File: src/rtl/ps2_pkg.sv
// Shared types and constants for the PS/2 keyboard front end and the game-key decode.
package ps2_pkg;

    typedef enum logic [1:0] {
        IDLE,
        DATA,
        PARITY,
        STOP
    } ps2_state_t;

    localparam logic [7:0] PS2_BREAK = 8'hF0;
    localparam logic [7:0] PS2_EXT   = 8'hE0;

    localparam logic [7:0] KEY_LEFT  = 8'h6B;
    localparam logic [7:0] KEY_RIGHT = 8'h74;
    localparam logic [7:0] KEY_ENTER = 8'h5A;
    localparam logic [7:0] KEY_SPACE = 8'h29;

    // Odd parity holds when data plus parity bit carry an odd number of ones.
    function automatic logic odd_parity_ok(input logic [7:0] data, input logic par);
        return ^{data, par};
    endfunction

endpackage

File: src/rtl/ps2_sync_filter.sv
// Synchronizes an asynchronous PS/2 clock line, debounces it with a stability
// filter and produces a one-cycle strobe on each accepted falling edge.
module ps2_sync_filter #(
    parameter int unsigned FILTER_LEN = 8
) (
    input  logic clk,
    input  logic rst_n,
    input  logic raw,
    output logic fall
);

    localparam int unsigned CNT_W = 8;

    logic             meta;
    logic             sync;
    logic             filt;
    logic [CNT_W-1:0] cnt;

    // Two-flop synchronizer, idle-high like the bus.
    always_ff @(posedge clk or negedge rst_n) begin
        if (!rst_n) begin
            meta <= 1'b1;
            sync <= 1'b1;
        end else begin
            meta <= raw;
            sync <= meta;
        end
    end

    // A new level is accepted only after FILTER_LEN consecutive cycles of agreement.
    always_ff @(posedge clk or negedge rst_n) begin
        if (!rst_n) begin
            cnt  <= '0;
            filt <= 1'b1;
            fall <= 1'b0;
        end else begin
            fall <= 1'b0;
            if (sync == filt) begin
                cnt <= '0;
            end else if (cnt == CNT_W'(FILTER_LEN - 1)) begin
                cnt  <= '0;
                filt <= sync;
                fall <= ~sync;
            end else begin
                cnt <= cnt + CNT_W'(1);
            end
        end
    end

endmodule

File: src/rtl/ps2_scancode_receiver.sv
// Deserializes PS/2 keyboard frames and folds break/extended prefixes into a
// held makeBreak/outCode/extended result with code_valid and frame_err strobes.
module ps2_scancode_receiver
    import ps2_pkg::*;
#(
    parameter int unsigned FILTER_LEN     = 8,
    parameter int unsigned TIMEOUT_CYCLES = 100000
) (
    input  logic       CLOCK_50,
    input  logic       reset,
    input  logic       PS2_CLK,
    input  logic       PS2_DAT,
    input  logic       valid,
    output logic [7:0] outCode,
    output logic       makeBreak,
    output logic       extended,
    output logic       code_valid,
    output logic       frame_err
);

    localparam int unsigned TMO_W = $clog2(TIMEOUT_CYCLES + 1);

    logic             fall;
    logic             dat_meta;
    logic             dat_sync;

    ps2_state_t       state,      state_nx;
    logic [2:0]       bit_cnt,    bit_cnt_nx;
    logic [7:0]       shreg,      shreg_nx;
    logic             par_bit,    par_nx;
    logic             brk_pend,   brk_nx;
    logic             ext_pend,   ext_nx;
    logic [TMO_W-1:0] tmo_cnt,    tmo_nx;
    logic [7:0]       code_nx;
    logic             mb_nx;
    logic             ext_out_nx;
    logic             cv_nx;
    logic             fe_nx;

    ps2_sync_filter #(
        .FILTER_LEN (FILTER_LEN)
    ) u_clk_filter (
        .clk   (CLOCK_50),
        .rst_n (reset),
        .raw   (PS2_CLK),
        .fall  (fall)
    );

    // Data needs no filtering: it is stable around the filtered clock edge.
    always_ff @(posedge CLOCK_50 or negedge reset) begin
        if (!reset) begin
            dat_meta <= 1'b1;
            dat_sync <= 1'b1;
        end else begin
            dat_meta <= PS2_DAT;
            dat_sync <= dat_meta;
        end
    end

    always_ff @(posedge CLOCK_50 or negedge reset) begin
        if (!reset) begin
            state      <= IDLE;
            bit_cnt    <= '0;
            shreg      <= '0;
            par_bit    <= 1'b0;
            brk_pend   <= 1'b0;
            ext_pend   <= 1'b0;
            tmo_cnt    <= '0;
            outCode    <= '0;
            makeBreak  <= 1'b0;
            extended   <= 1'b0;
            code_valid <= 1'b0;
            frame_err  <= 1'b0;
        end else begin
            state      <= state_nx;
            bit_cnt    <= bit_cnt_nx;
            shreg      <= shreg_nx;
            par_bit    <= par_nx;
            brk_pend   <= brk_nx;
            ext_pend   <= ext_nx;
            tmo_cnt    <= tmo_nx;
            outCode    <= code_nx;
            makeBreak  <= mb_nx;
            extended   <= ext_out_nx;
            code_valid <= cv_nx;
            frame_err  <= fe_nx;
        end
    end

    always_comb begin
        state_nx   = state;
        bit_cnt_nx = bit_cnt;
        shreg_nx   = shreg;
        par_nx     = par_bit;
        brk_nx     = brk_pend;
        ext_nx     = ext_pend;
        tmo_nx     = tmo_cnt;
        code_nx    = outCode;
        mb_nx      = makeBreak;
        ext_out_nx = extended;
        cv_nx      = 1'b0;
        fe_nx      = 1'b0;

        if (fall) begin
            tmo_nx = '0;
            case (state)
                IDLE: begin
                    if (!dat_sync) begin
                        state_nx   = DATA;
                        bit_cnt_nx = '0;
                    end
                end
                DATA: begin
                    shreg_nx   = {dat_sync, shreg[7:1]};
                    bit_cnt_nx = bit_cnt + 3'd1;
                    if (bit_cnt == 3'd7) begin
                        state_nx = PARITY;
                    end
                end
                PARITY: begin
                    par_nx   = dat_sync;
                    state_nx = STOP;
                end
                STOP: begin
                    state_nx = IDLE;
                    if (dat_sync && odd_parity_ok(shreg, par_bit)) begin
                        if (shreg == PS2_BREAK) begin
                            brk_nx = 1'b1;
                        end else if (shreg == PS2_EXT) begin
                            ext_nx = 1'b1;
                        end else begin
                            if (valid) begin
                                code_nx    = shreg;
                                mb_nx      = ~brk_pend;
                                ext_out_nx = ext_pend;
                                cv_nx      = 1'b1;
                            end
                            brk_nx = 1'b0;
                            ext_nx = 1'b0;
                        end
                    end else begin
                        // A corrupted byte must not leave a stale prefix behind.
                        fe_nx  = 1'b1;
                        brk_nx = 1'b0;
                        ext_nx = 1'b0;
                    end
                end
                default: state_nx = IDLE;
            endcase
        end else if (state == IDLE) begin
            tmo_nx = '0;
        end else if (tmo_cnt == TMO_W'(TIMEOUT_CYCLES - 1)) begin
            state_nx = IDLE;
            tmo_nx   = '0;
            fe_nx    = 1'b1;
            brk_nx   = 1'b0;
            ext_nx   = 1'b0;
        end else begin
            tmo_nx = tmo_cnt + TMO_W'(1);
        end
    end

endmodule

File: config.mk
export PLATFORM = ihp-sg13g2
export DESIGN_NAME = ps2_scancode_receiver
export DESIGN_NICKNAME = d
export VERILOG_FILES = /design/src/rtl/ps2_pkg.sv /design/src/rtl/ps2_sync_filter.sv /design/src/rtl/ps2_scancode_receiver.sv
export SDC_FILE = /design/constraint.sdc
export NUM_CORES = 1
export LEC_CHECK = 0
export ABC_CLOCK_PERIOD_IN_PS = 1410
export BUFFER_PORTS_ARGS = -buffer_cell sg13g2_buf_2
export CORE_UTILIZATION = 54
export DETAILED_ROUTE_END_ITERATION = 7
export PLACE_DENSITY = 0.75
export SYNTH_ARGS = -nofsm -noshare
export SYNTH_HDL_FRONTEND = slang
export SYNTH_SLANG_ARGS = --single-unit
File: constraint.sdc
create_clock -name CLOCK_50 -period 1.41 [get_ports CLOCK_50]
set_input_delay 0.3525 -clock CLOCK_50 [delete_from_list [all_inputs] [get_ports CLOCK_50]]
set_output_delay 0.3525 -clock CLOCK_50 [all_outputs]
set_load 0.05 [all_outputs]
### Word-level counts from Yosys, hierarchy flattened

Index checks and enable logic that the tools add are counted.

* add/subtract/negate cells: 3
* eq/ne operators: 15
* mux-type cells: 38
* bitwise gates (word level): 5
* reduce and logical (&&, ||, !) cells: 13

Operators with widths (number)
* two-way mux 17 bit: 3
* two-way mux 1 bit: 25
* adder 17 x 1 -> 17 bit (second input constant): 1
* equality test 17 bit (second input constant): 1
* equality test 8 bit (second input constant): 2
* two-way mux 8 bit: 2
* AND reduction 4 bit: 3
* two-way mux 2 bit: 5
* parity 9 bit: 1
* adder 8 x 1 -> 8 bit (second input constant): 1
* equality test 8 x 3 -> 1 bit (second input constant): 1
* case mux 2 bit (4 select lines): 1
* inequality test 3 bit (second input constant): 2
* case mux 3 bit (2 select lines): 1
* AND reduction 2 bit: 3
* AND reduction 6 bit: 1
* inverter 1 bit: 5
* equality test 2 bit (second input constant): 2
* inequality test 2 bit (second input constant): 2
* inequality test 4 bit (second input constant): 1
* nonzero test 2 bit: 2
* adder 3 x 1 -> 3 bit (second input constant): 1
* equality test 3 bit (second input constant): 1
* two-way mux 3 bit: 1
* other kinds (6): 6

* flip-flop bits (word level): 59
* bits of input ports: 5
* word-level logic and storage cells: 93

### Longest topological paths before layout

Gate-level depths: netlist of run 1.

* depth in word-level cells: 6
* depth in mapped cells: 7
* depth with buffers taken out: 5

### By module

Synthesis of run 1 repeated with hierarchy kept, for this count alone.

* cell total of the unflattened synthesis: 244
* area, all modules: 4867.8 um2

Modules (own cells, without submodules)
* ps2_scancode_receiver: instances 1, cells each 198, area each 3913.5 um2, seq. area each 2302.5 um2
* ps2_sync_filter: instances 1, cells each 46, area each 954.4 um2, seq. area each 587.9 um2

### Worst setup path after synthesis of run 1

No wires, ideal clock.

* path kind: register to register
* start point: reg shreg[4]
* end point: reg outCode[2]
* arrival: 1.064 ns
* required time: 1.291 ns
* setup slack: 0.227 ns
* stages on the path, launching flop included: 7
* path buffers: 1
* cell sequence: dfrbpq_1 > xnor2_1 > xnor2_1 > xor2_1 > mux2_1 > buf_4 > mux2_1

* cells in the longest elaborated chain, start to end: 3
* elaborated cells on any way between the ends: 7
* those cells by class: eq/ne (2); bitwise (2); reduce/logical (3)

Ends and longest elaborated chain
* start, declared: RTL line ps2_scancode_receiver.sv:29 `logic [7:0] shreg, shreg_nx;`
* start signal, assigned: RTL line ps2_scancode_receiver.sv:77 `shreg <= shreg_nx;`
* equality test 8 bit (tied with other cells): RTL line ps2_scancode_receiver.sv:129 `end else if (shreg == PS2_EXT) begin`
* inverter 1 bit (no source line) / logical AND 1 bit (equally long branches)
* AND reduction 6 bit (no source line) (*)
* end signal, assigned: RTL line ps2_scancode_receiver.sv:82 `outCode <= code_nx;`
* end, declared: RTL line ps2_scancode_receiver.sv:14 `output logic [7:0] outCode,`

Every way passes the cells marked *; elsewhere a longest branch is shown, timed or not.
A chain may end at the register's enable or synchronous reset.

### Final worst setup path of run 1

* start point: reg shreg[7]
* end point: reg outCode[2]

The elaborated chain is that of the path after synthesis.

==> results of run 1 <==
==> worst reg2reg max path: stages, from the launching register on <==
cell and delay [ns]:
dfrbpq_1 0.22, xnor2_1 0.11, xnor2_1 0.14, xor2_1 0.19, mux2_1 0.20, buf_1 0.15, mux2_1 0.16
==> per-stage QoR <==
step,util (%),power [mW],setup WS (ns),hold slack (ns),cells
6_report,64.9,3.86,0.118,0.131,301
5_1_grt,64.9,4.00,0.0347,0.0845,301
2_1_floorplan,-,2.48,0.227,0.184,246
3_3_place_gp,60.0,2.54,0.155,0.188,279
4_1_cts,64.9,3.89,0.116,0.119,301
3_5_place_dp,60.0,2.55,0.127,0.189,279
==> path summary, 6_finish.rpt <==
path / cells after the start / startpoint / to
worst max-delay path: 6 / shreg[7] / outCode[2]
worst min-delay path: 2 / PS2_DAT / dat_meta
worst max register to register: 6 / shreg[7] / outCode[2]
worst min register to register: 0 / u_clk_filter.meta / u_clk_filter.sync
max in group asynchronous: 3 / reset / tmo_cnt[1]
min in group asynchronous: 1 / reset / outCode[0]
==> layout make-up <==
type / instances / area (um2) / area share (%)
inverter: 14 / 76.2 / 1.36
clock buffer: 17 / 392 / 7.01
sequential: 59 / 2890 / 51.7
timing repair buffer: 40 / 336 / 6.00
clock inverter: 5 / 27.2 / 0.487
multi-input combinational: 166 / 1870 / 33.5
==> power groups by stage <==
stage	Combinational (mW)	Sequential (mW)	Clock, mW
CTS	0.141	2.38	1.37
detailed placement	0.140	2.41	0
finish	0.137	2.38	1.34
global route	0.161	2.39	1.45
floorplan	0.0863	2.39	0
global placement	0.136	2.40	0
==> registers in the layout (all words and copies together) (netlist names), 2 cells and up <==
signal and count:
tmo_cnt 17, shreg 8, state 2, bit_cnt 3, u_clk_filter.cnt 8, outCode 8
==> synthesized netlist by cell type, drive strengths merged <==
| library cell | count |
|---|---|
| nor4 | 7 |
| and4 | 4 |
| nand2b | 2 |
| nand4 | 6 |
| a21oi | 3 |
| and3 | 3 |
| and2 | 4 |
| mux2 | 19 |
| a21o | 1 |
| nor3 | 3 |
| nor2 | 27 |
| o21ai | 13 |
| or2 | 3 |
| nor2b | 3 |
| inv | 14 |
| dfrbpq | 59 |
| a22oi | 4 |
| nand2 | 17 |
| xor2 | 19 |
| nand3 | 13 |
| buf | 7 |
| xnor2 | 15 |
==> metal layers <==
metal | up-vias | global-route usage [%] | routed length [um]
Metal1 | 983 | - | -
Metal2 | 764 | 15.2 | 3700
Metal3 | 8 | 9.00 | 2720
Metal4 | 0 | 0 | 47
Metal5 | - | 0 | 0
==> logic make-up after synthesis <==
group / Yosys count / synth area share, %
simple gates: 92 / 16.8
flops: 59 / 58.9
xor+xnor: 34 / 10.1
compound gates: 21 / 4.21
buf+inv: 21 / 2.92
mux: 19 / 7.03
==> results.json, run 1 <==
{
  "seq_power_share_pct": 61.8,
  "p_comb_share_pct": 3.6,
  "clkSinkCount": 59,
  "drt_iter0_drc": 66,
  "grt_max_degree": 17,
  "pwr_density_cell_nw_per_um2": 690,
  "rsz0062_at_grt": "no",
  "critPathLaunchType": "flip-flop",
  "drv_fanout": 1,
  "cts_max_path_buffers": 2,
  "die_w_um": 130,
  "ctsHoldBuffers": 0,
  "row_count": 24,
  "root_buffer": "buf_4",
  "setup_viol": 0,
  "final_cell_mix": "dfrbpq_1 (59), nor2_1 (26), buf_1 (23)",
  "cpMaxStageDelayCell": "dfrbpq_1",
  "vias": 1755,
  "swShare_pct": 15.5,
  "p_leak_nw": 224,
  "initial_core_util_pct": 56.9,
  "critPathBufInv": 1,
  "violations": "fanout limit",
  "antenna_found_initial": 0,
  "routedWlPerCell_um": 21.5,
  "internal_power_mw": 3.26,
  "dieArea_um2": 17000,
  "power_frac_clock_pct": 34.7,
  "nFillCells": 401,
  "crit_fanout": 7,
  "ff2ff_setup_slack_ns": 0.12,
  "finClkSkew_ns": 0.0123,
  "drive_above_1_share_pct": 12.3,
  "setup_tns_ns": 0,
  "drcViolationCount": 0,
  "cap_violations": 0,
  "cts_resized": 0,
  "dr.pass1.iters": 4,
  "grt.overflow.total": 0,
  "slew_violations": 0,
  "cp_top_family": "XOR/XNOR gates",
  "gp_congestion": 0.461,
  "crit_path_end_kind": "flip-flop",
  "hold_viol": 0,
  "clkTransAtPathRegs_ns": 0.03,
  "ios": 17,
  "seq_area_frac_synth_pct": 58.9,
  "place_area_um2": 5170,
  "synth_cell_type_count": 27,
  "via_per_inst": 5.83,
  "synth_area_um2": 4900,
  "slew_headroom_pct": 82.7,
  "ant_nets": 0,
  "drt_wl_total_mm": 6.46,
  "critPathKind": "flip-flop to flip-flop",
  "syn_nets": 251,
  "fp.dieH_um": 130,
  "crit_chain": "xnor2_1, xnor2_1, xor2_1, mux2_1, buf_1, mux2_1",
  "synth.top_cell.area_share_pct": 58.9,
  "areaGrowthSynthToFinish_pct": 14.0,
  "nNetsFinal": 303,
  "cts_buffers": 17,
  "ys_ff_latch": 59,
  "synth_area_leader_cell": "dfrbpq_1",
  "status": "finished, violations left",
  "worstMarginPinSlew_ns": 0.433,
  "fin_crit_ns": 1.29,
  "core_region_area_um2": 8620,
  "max_freq_mhz": 774,
  "design_area_um2": 5590,
  "crit_required_ns": 1.63,
  "grt_pass1_wl_mm": 11.1,
  "antenna_cells": 0,
  "hold_path_class": "input pin to flip-flop",
  "htree_num_levels": 4,
  "cp.arrival_ns": 1.51,
  "ys.warnings.count": 1,
  "final_common_cell": "dfrbpq_1",
  "synth_cells": 246,
  "grt_pass1_vias": 1911,
  "post_cts.repair.setup_buffers": 0,
  "synthTopCellsByArea": "dfrbpq_1 (59%), mux2_1 (7.0%), xor2_1 (5.6%)",
  "grt_use_total_pct": 5.86,
  "hpwl_mm": 4.72,
  "post-route-period-util_pct": 91.6,
  "clk_latency_ns": 0.33,
  "taps": 0,
  "cpPeakStageDelay_ns": 0.22,
  "cts_tree": "built",
  "ir_drop_mv": 5.99,
  "net-switching-power_mw": 0.600,
  "port_buffers": 16,
  "synth.avg_cell_area_um2": 19.9
}
(Power assumes the default switching activity.)
==> inputs of run 2 (changes only) <==
Settings changed: ABC_AREA from default to 1.
==> run 2 against run 1 <==
  * Synthesized cell count grew 12%
  * Clock power is essentially flat
  * The run still ends with fanout limit unresolved
  * Design area shrank 1.1%
==> results.json, run 2 <==
{
  "hold_path_class": "input pin to flip-flop",
  "final_cell_mix": "dfrbpq_1 (56), inv_1 (46), nand2_1 (34)",
  "synth.most_common_cell": "dfrbpq_1",
  "place_area_um2": 4980,
  "row_count": 24,
  "ios": 17,
  "gp_congestion": 0.461,
  "slew_headroom_pct": 88.4,
  "synthTopCellsByCount": "dfrbpq_1 (59), inv_1 (41), nand2_1 (35)",
  "grt_pass1_vias": 1944,
  "nFillCells": 394,
  "synth_area_leader_cell": "dfrbpq_1",
  "drv_fanout": 1,
  "p_leak_nw": 212,
  "areaGrowthSynthToFinish_pct": 17.6,
  "ys.flop_type": "dfrbpq_1",
  "fp.dieH_um": 128,
  "clkSinkCount": 59,
  "syn_nets": 281,
  "setup_viol": 0,
  "synth_cell_type_count": 24,
  "fin_cells": 341,
  "crit_path_end_kind": "flip-flop",
  "multi_input_area_um2": 1580,
  "dp.cells": 308,
  "ys.warnings.count": 1,
  "largest_reg_flops": 17,
  "synth_area_um2": 4700,
  "finalWorstSetupSlack_ns": 0.0702,
  "fin_crit_ns": 1.34,
  "rsz0062_at_grt": "yes",
  "hpwl_mm": 4.78,
  "port_buffers": 16,
  "synth.top_cell.area_share_pct": 61.5,
  "critPathCapture": "tmo_cnt[16]",
  "pwr_density_cell_nw_per_um2": 697,
  "regMostFlops": "tmo_cnt",
  "ff2ff_setup_slack_ns": 0.07,
  "vias": 1984,
  "antenna_cells": 0,
  "finClkSkew_ns": 0.00349,
  "drt_wl_total_mm": 6.57,
  "antenna_found_initial": 0,
  "cp.arrival_ns": 1.55,
  "hold_viol": 0,
  "grt_pass1_wl_mm": 10.9,
  "htree_num_levels": 4,
  "crit_start": "tmo_cnt[1]",
  "r2r_start": "tmo_cnt[1]",
  "synth.avg_cell_area_um2": 17.0,
  "postLayoutCoreUtil_pct": 65.8,
  "post-route-period-util_pct": 95.0,
  "grt.overflow.total": 0,
  "worstMarginPinSlew_ns": 0.292,
  "cts_max_path_buffers": 2,
  "synth_cells": 276,
  "final_common_cell": "dfrbpq_1",
  "rr_worst_depth": 9,
  "slew_violations": 0,
  "place_ws_ns": -0.00146,
  "cap_violations": 0,
  "root_buffer": "buf_4",
  "core_region_area_um2": 8400,
  "setup_tns_ns": 0,
  "status": "finished, violations left",
  "drcViolationCount": 0,
  "violations": "fanout limit",
  "critPathLaunchType": "flip-flop",
  "clk_latency_ns": 0.33,
  "ant_nets": 0,
  "synthTopCellsByArea": "dfrbpq_1 (61%), nand2_1 (5.4%), nor2_1 (5.1%)",
  "crit_fanout": 4,
  "critPathKind": "flip-flop to flip-flop",
  "seq_area_frac_synth_pct": 61.5,
  "crit_required_ns": 1.62,
  "r2r-end": "tmo_cnt[16]",
  "cts_tree": "built",
  "cts_buffers": 17,
  "design_area_um2": 5530,
  "register_area_um2": 2900,
  "nNetsFinal": 343,
  "via_per_inst": 5.82,
  "ir_drop_mv": 4.11,
  "drt_iter0_drc": 148,
  "grt_use_total_pct": 6.08,
  "ys_ff_latch": 59,
  "ctsHoldBuffers": 0,
  "routedWlPerCell_um": 19.3,
  "taps": 0,
  "clkTransAtPathRegs_ns": 0.03,
  "die_w_um": 128,
  "dr.pass1.iters": 4,
  "max_freq_mhz": 746,
  "grt_max_degree": 17,
  "dieArea_um2": 16500,
  "initial_core_util_pct": 56.0,
  "drive_above_1_share_pct": 16.4
}
[run 2: cell types whose count changed in the layout (fill, tap and decap cells not counted), sizes merged, moves of 12 or more]
cell   delta
inv      +28
mux2     -18
nand2    +19
nor3     +25
o21ai    +12
xor2     -17
[run 2: critical path, cell delays in order, from the launching register on]
cell and delay, ns:
dfrbpq_2 0.19, nand2_2 0.07, nor3_2 0.09, nand4_1 0.17, nor3_2 0.12, nand4_1 0.15
nor3_2 0.15, nand3_1 0.14, nand2b_2 0.05, nor2b_2 0.09
[run 2: report_power, final]
part	switching, mW	total [mW]	internal (mW)
clock network	0.463	1.33	0.863
logic	0.0959	0.143	0.0472
registers	0.0308	2.38	2.35
total	0.590	3.85	3.26
[run 2: worst min-delay path by stage]
stage | start | to | slack [ns] | cells after the start
5_1_grt | PS2_CLK | u_clk_filter.meta | 0.10 | 2
3_5_place_dp | u_clk_filter.meta | u_clk_filter.sync | 0.18 | 0
3_3_place_gp | u_clk_filter.meta | u_clk_filter.sync | 0.18 | 0
2_1_floorplan | dat_meta | dat_sync | 0.18 | 0
4_1_cts | PS2_CLK | u_clk_filter.meta | 0.12 | 2
6_report | PS2_CLK | u_clk_filter.meta | 0.13 | 2
[run 2: what timing repair did]
item                       CTS  global route
pin swaps                    0             3
setup buffers                1            10
gates resized for setup      0             9
setup endpoints to repair    1            16
[run 2: final cells by class]
| cell class | count | share of cell area [%] |
|---|---|---|
| Timing Repair Buffer | 48 | 7.19 |
| Inverter | 42 | 4.36 |
| Clock inverter | 5 | 0.492 |
| Clock buffer | 17 | 7.09 |
| Multi-Input combinational cell | 170 | 28.5 |
| Sequential cell | 59 | 52.4 |
[run 2: logic make-up (layout without fill, tap and decap cells)]
logic type / after synthesis / count (layout) / share of synthesized area [%]
compound gates: 35 / 35 / 6.79
simple gates: 126 / 126 / 23.0
buf+inv: 47 / 112 / 5.90
flops: 59 / 59 / 61.5
xor+xnor: 8 / 8 / 2.47
mux: 1 / 1 / 0.386
[run 2: metal layers]
layer | routed length, um | vias up | GRT usage (%)
Metal1 | - | 1074 | -
Metal2 | 3460 | 878 | 15.4
Metal3 | 2950 | 32 | 9.54
Metal5 | 0 | - | 0
Metal4 | 157 | 0 | 0
[run 2: metrics by stage]
step                      hold slack, ns  power, mW
final                              0.131       3.85
after global routing               0.103       3.97
after CTS                          0.115       3.88
after detailed placement           0.185       2.54
after global placement             0.184       2.54
after floorplan                    0.184       2.48
==> inputs of run 3 (changes only) <==
Settings changed: ABC_CLOCK_PERIOD_IN_PS 1410 to 1600, CTS_CLUSTER_DIAMETER from default to 30, SETUP_SLACK_MARGIN from default to 0.4.
Clock period 1.41 ns to 1.6 ns, I/O delays scaled along.
==> run 3 against run 2 <==
  * The run still ends with fanout limit unresolved
  * Critical path depth up 2
  * Sequential share of layout area is 2.9 points lower
  * Utilization grew 4.1 points
  * Via count increased by 4.5%
  * Sequential power fell by 12%
  * Maximum frequency fell by 7.0%
  * Routed wire length up 12%
  * Combinational power shrank 8%
  * Die area did not move
  * First-iteration DRC count fell by 40%
  * Highest routed layer is now Metal5
==> results.json, run 3 (same netlist as run 2, synthesis figures left out) <==
{
  "status": "finished, violations left",
  "violations": "fanout limit",
  "root_buffer": "buf_4",
  "dr.pass1.iters": 4,
  "clkTransAtPathRegs_ns": 0.03,
  "core_region_area_um2": 8400,
  "setup_viol": 0,
  "finalWorstSetupSlack_ns": 0.160,
  "grt-busiest-layer": "Metal2",
  "ff2ff_setup_slack_ns": 0.16,
  "grt_pass1_wl_mm": 11.6,
  "nFillCells": 378,
  "drt_wl_total_mm": 7.37,
  "row_count": 24,
  "cp.arrival_ns": 1.64,
  "crit_fanout": 3,
  "metal2_usage_pct": 17.2,
  "hpwl_mm": 4.81,
  "use_metal4_pct": 0,
  "grt_pass1_vias": 2022,
  "slew_headroom_pct": 87.9,
  "cap_violations": 0,
  "dieArea_um2": 16500,
  "hold_path_class": "input pin to flip-flop",
  "ir_drop_mv": 6.98,
  "worstMarginPinSlew_ns": 0.302,
  "r2r-end": "tmo_cnt[13]",
  "largest_reg_flops": 17,
  "place_ws_ns": 0.0815,
  "critPathLaunchType": "flip-flop",
  "drv_fanout": 1,
  "crit_required_ns": 1.80,
  "grt_max_degree": 17,
  "antenna_cells": 0,
  "ctsHoldBuffers": 0,
  "post-route-period-util_pct": 90.0,
  "fin_crit_ns": 1.44,
  "initial_core_util_pct": 56.0,
  "cts_buffers": 17,
  "port_buffers": 16,
  "crit_path_end_kind": "flip-flop",
  "drt_iter0_drc": 89,
  "die_w_um": 128,
  "slew_violations": 0,
  "ios": 17,
  "pwr_density_cell_nw_per_um2": 595,
  "final_common_cell": "dfrbpq_1",
  "clk_latency_ns": 0.32,
  "globalRoutemetal3Util_pct": 9.17,
  "routedWlPerCell_um": 20.1,
  "clkSinkCount": 59,
  "ant_nets": 0,
  "cts_max_path_buffers": 2,
  "critPathKind": "flip-flop to flip-flop",
  "grt_use_total_pct": 6.34,
  "max_freq_mhz": 694,
  "antenna_found_initial": 0,
  "nNetsFinal": 359,
  "regMostFlops": "tmo_cnt",
  "cts_tree": "built",
  "r2r_start": "tmo_cnt[2]",
  "rsz0062_at_grt": "yes",
  "finClkSkew_ns": 0.00487,
  "drive_above_1_share_pct": 23.7,
  "min_to": "u_clk_filter.meta",
  "final_cell_mix": "dfrbpq_1 (49), buf_1 (48), inv_1 (42)",
  "via_per_inst": 5.65,
  "hold_viol": 0,
  "htree_num_levels": 4,
  "drcViolationCount": 0,
  "rr_worst_depth": 11,
  "vias": 2073,
  "min-delay-start": "PS2_CLK",
  "gp_congestion": 0.452,
  "taps": 0,
  "fp.dieH_um": 128,
  "grt.overflow.total": 0,
  "areaGrowthSynthToFinish_pct": 25.0,
  "hold_depth": 2,
  "p_leak_nw": 197,
  "setup_tns_ns": 0
}
## run 3: worst max-delay path by stage
stage,startpoint,end,slack (ns),depth (start not counted)
after floorplan,tmo_cnt[2],tmo_cnt[16],0.21,9
after global placement,tmo_cnt[1],tmo_cnt[16],0.17,9
after detailed placement,tmo_cnt[0],tmo_cnt[16],0.08,9
after CTS,tmo_cnt[0],tmo_cnt[12],0.20,11
after global routing,tmo_cnt[2],tmo_cnt[14],0.09,11
final,tmo_cnt[2],tmo_cnt[13],0.16,11
## run 3: worst max-delay path, cell delays in order, from the launching register on
cell,delay (ns)
dfrbpq_2,0.21
inv_8,0.03
nor3_2,0.11
nand4_1,0.16
nor3_2,0.12
nand4_1,0.16
buf_1,0.12
nor3_2,0.11
buf_1,0.11
buf_2,0.09
buf_1,0.07
nor3_1,0.04
## run 3: cell type report
class                      instances  area [um2]  area share (%)
multi-input combinational        170        1660            28.2
sequential                        59        2910            49.5
inverter                          42         256            4.35
clock inverter                     5        27.2           0.463
timing repair buffer              64         561            9.54
clock buffer                      27         464            7.90
## run 3: repair_timing
item | CTS | global route
endpoints found under the setup margin | 21 | 23
gates resized for setup | 19 | 30
pin swaps | 12 | 18
setup buffers | 20 | 10
## run 3: metal layers
metal	vias up	part of all wire (%)	wire length [um]
Metal2	903	57	4220
Metal4	3	2.9	212
Metal5	-	0.27	20
Metal3	47	40	2910
Metal1	1120	-	-
## run 3: report_power, final
group | internal, mW | total, mW | switching [mW]
sequential | 2.07 | 2.10 | 0.0265
combinational | 0.0412 | 0.131 | 0.0895
clock | 0.830 | 1.27 | 0.436
## run 3: through the flow
| stage | utilization, % | hold WS (ns) | instance area (um2) | power, mW | cells |
|---|---|---|---|---|---|
| after CTS | 67.9 | 0.166 | 5710 | 3.52 | 357 |
| final | 69.9 | 0.180 | 5880 | 3.50 | 367 |
| after floorplan | - | 0.184 | 4710 | 2.19 | 276 |
| after global placement | 58.9 | 0.185 | 4950 | 2.24 | 305 |
| after detailed placement | 58.9 | 0.186 | 4950 | 2.24 | 305 |
| after global routing | 69.9 | 0.154 | 5880 | 3.61 | 367 |
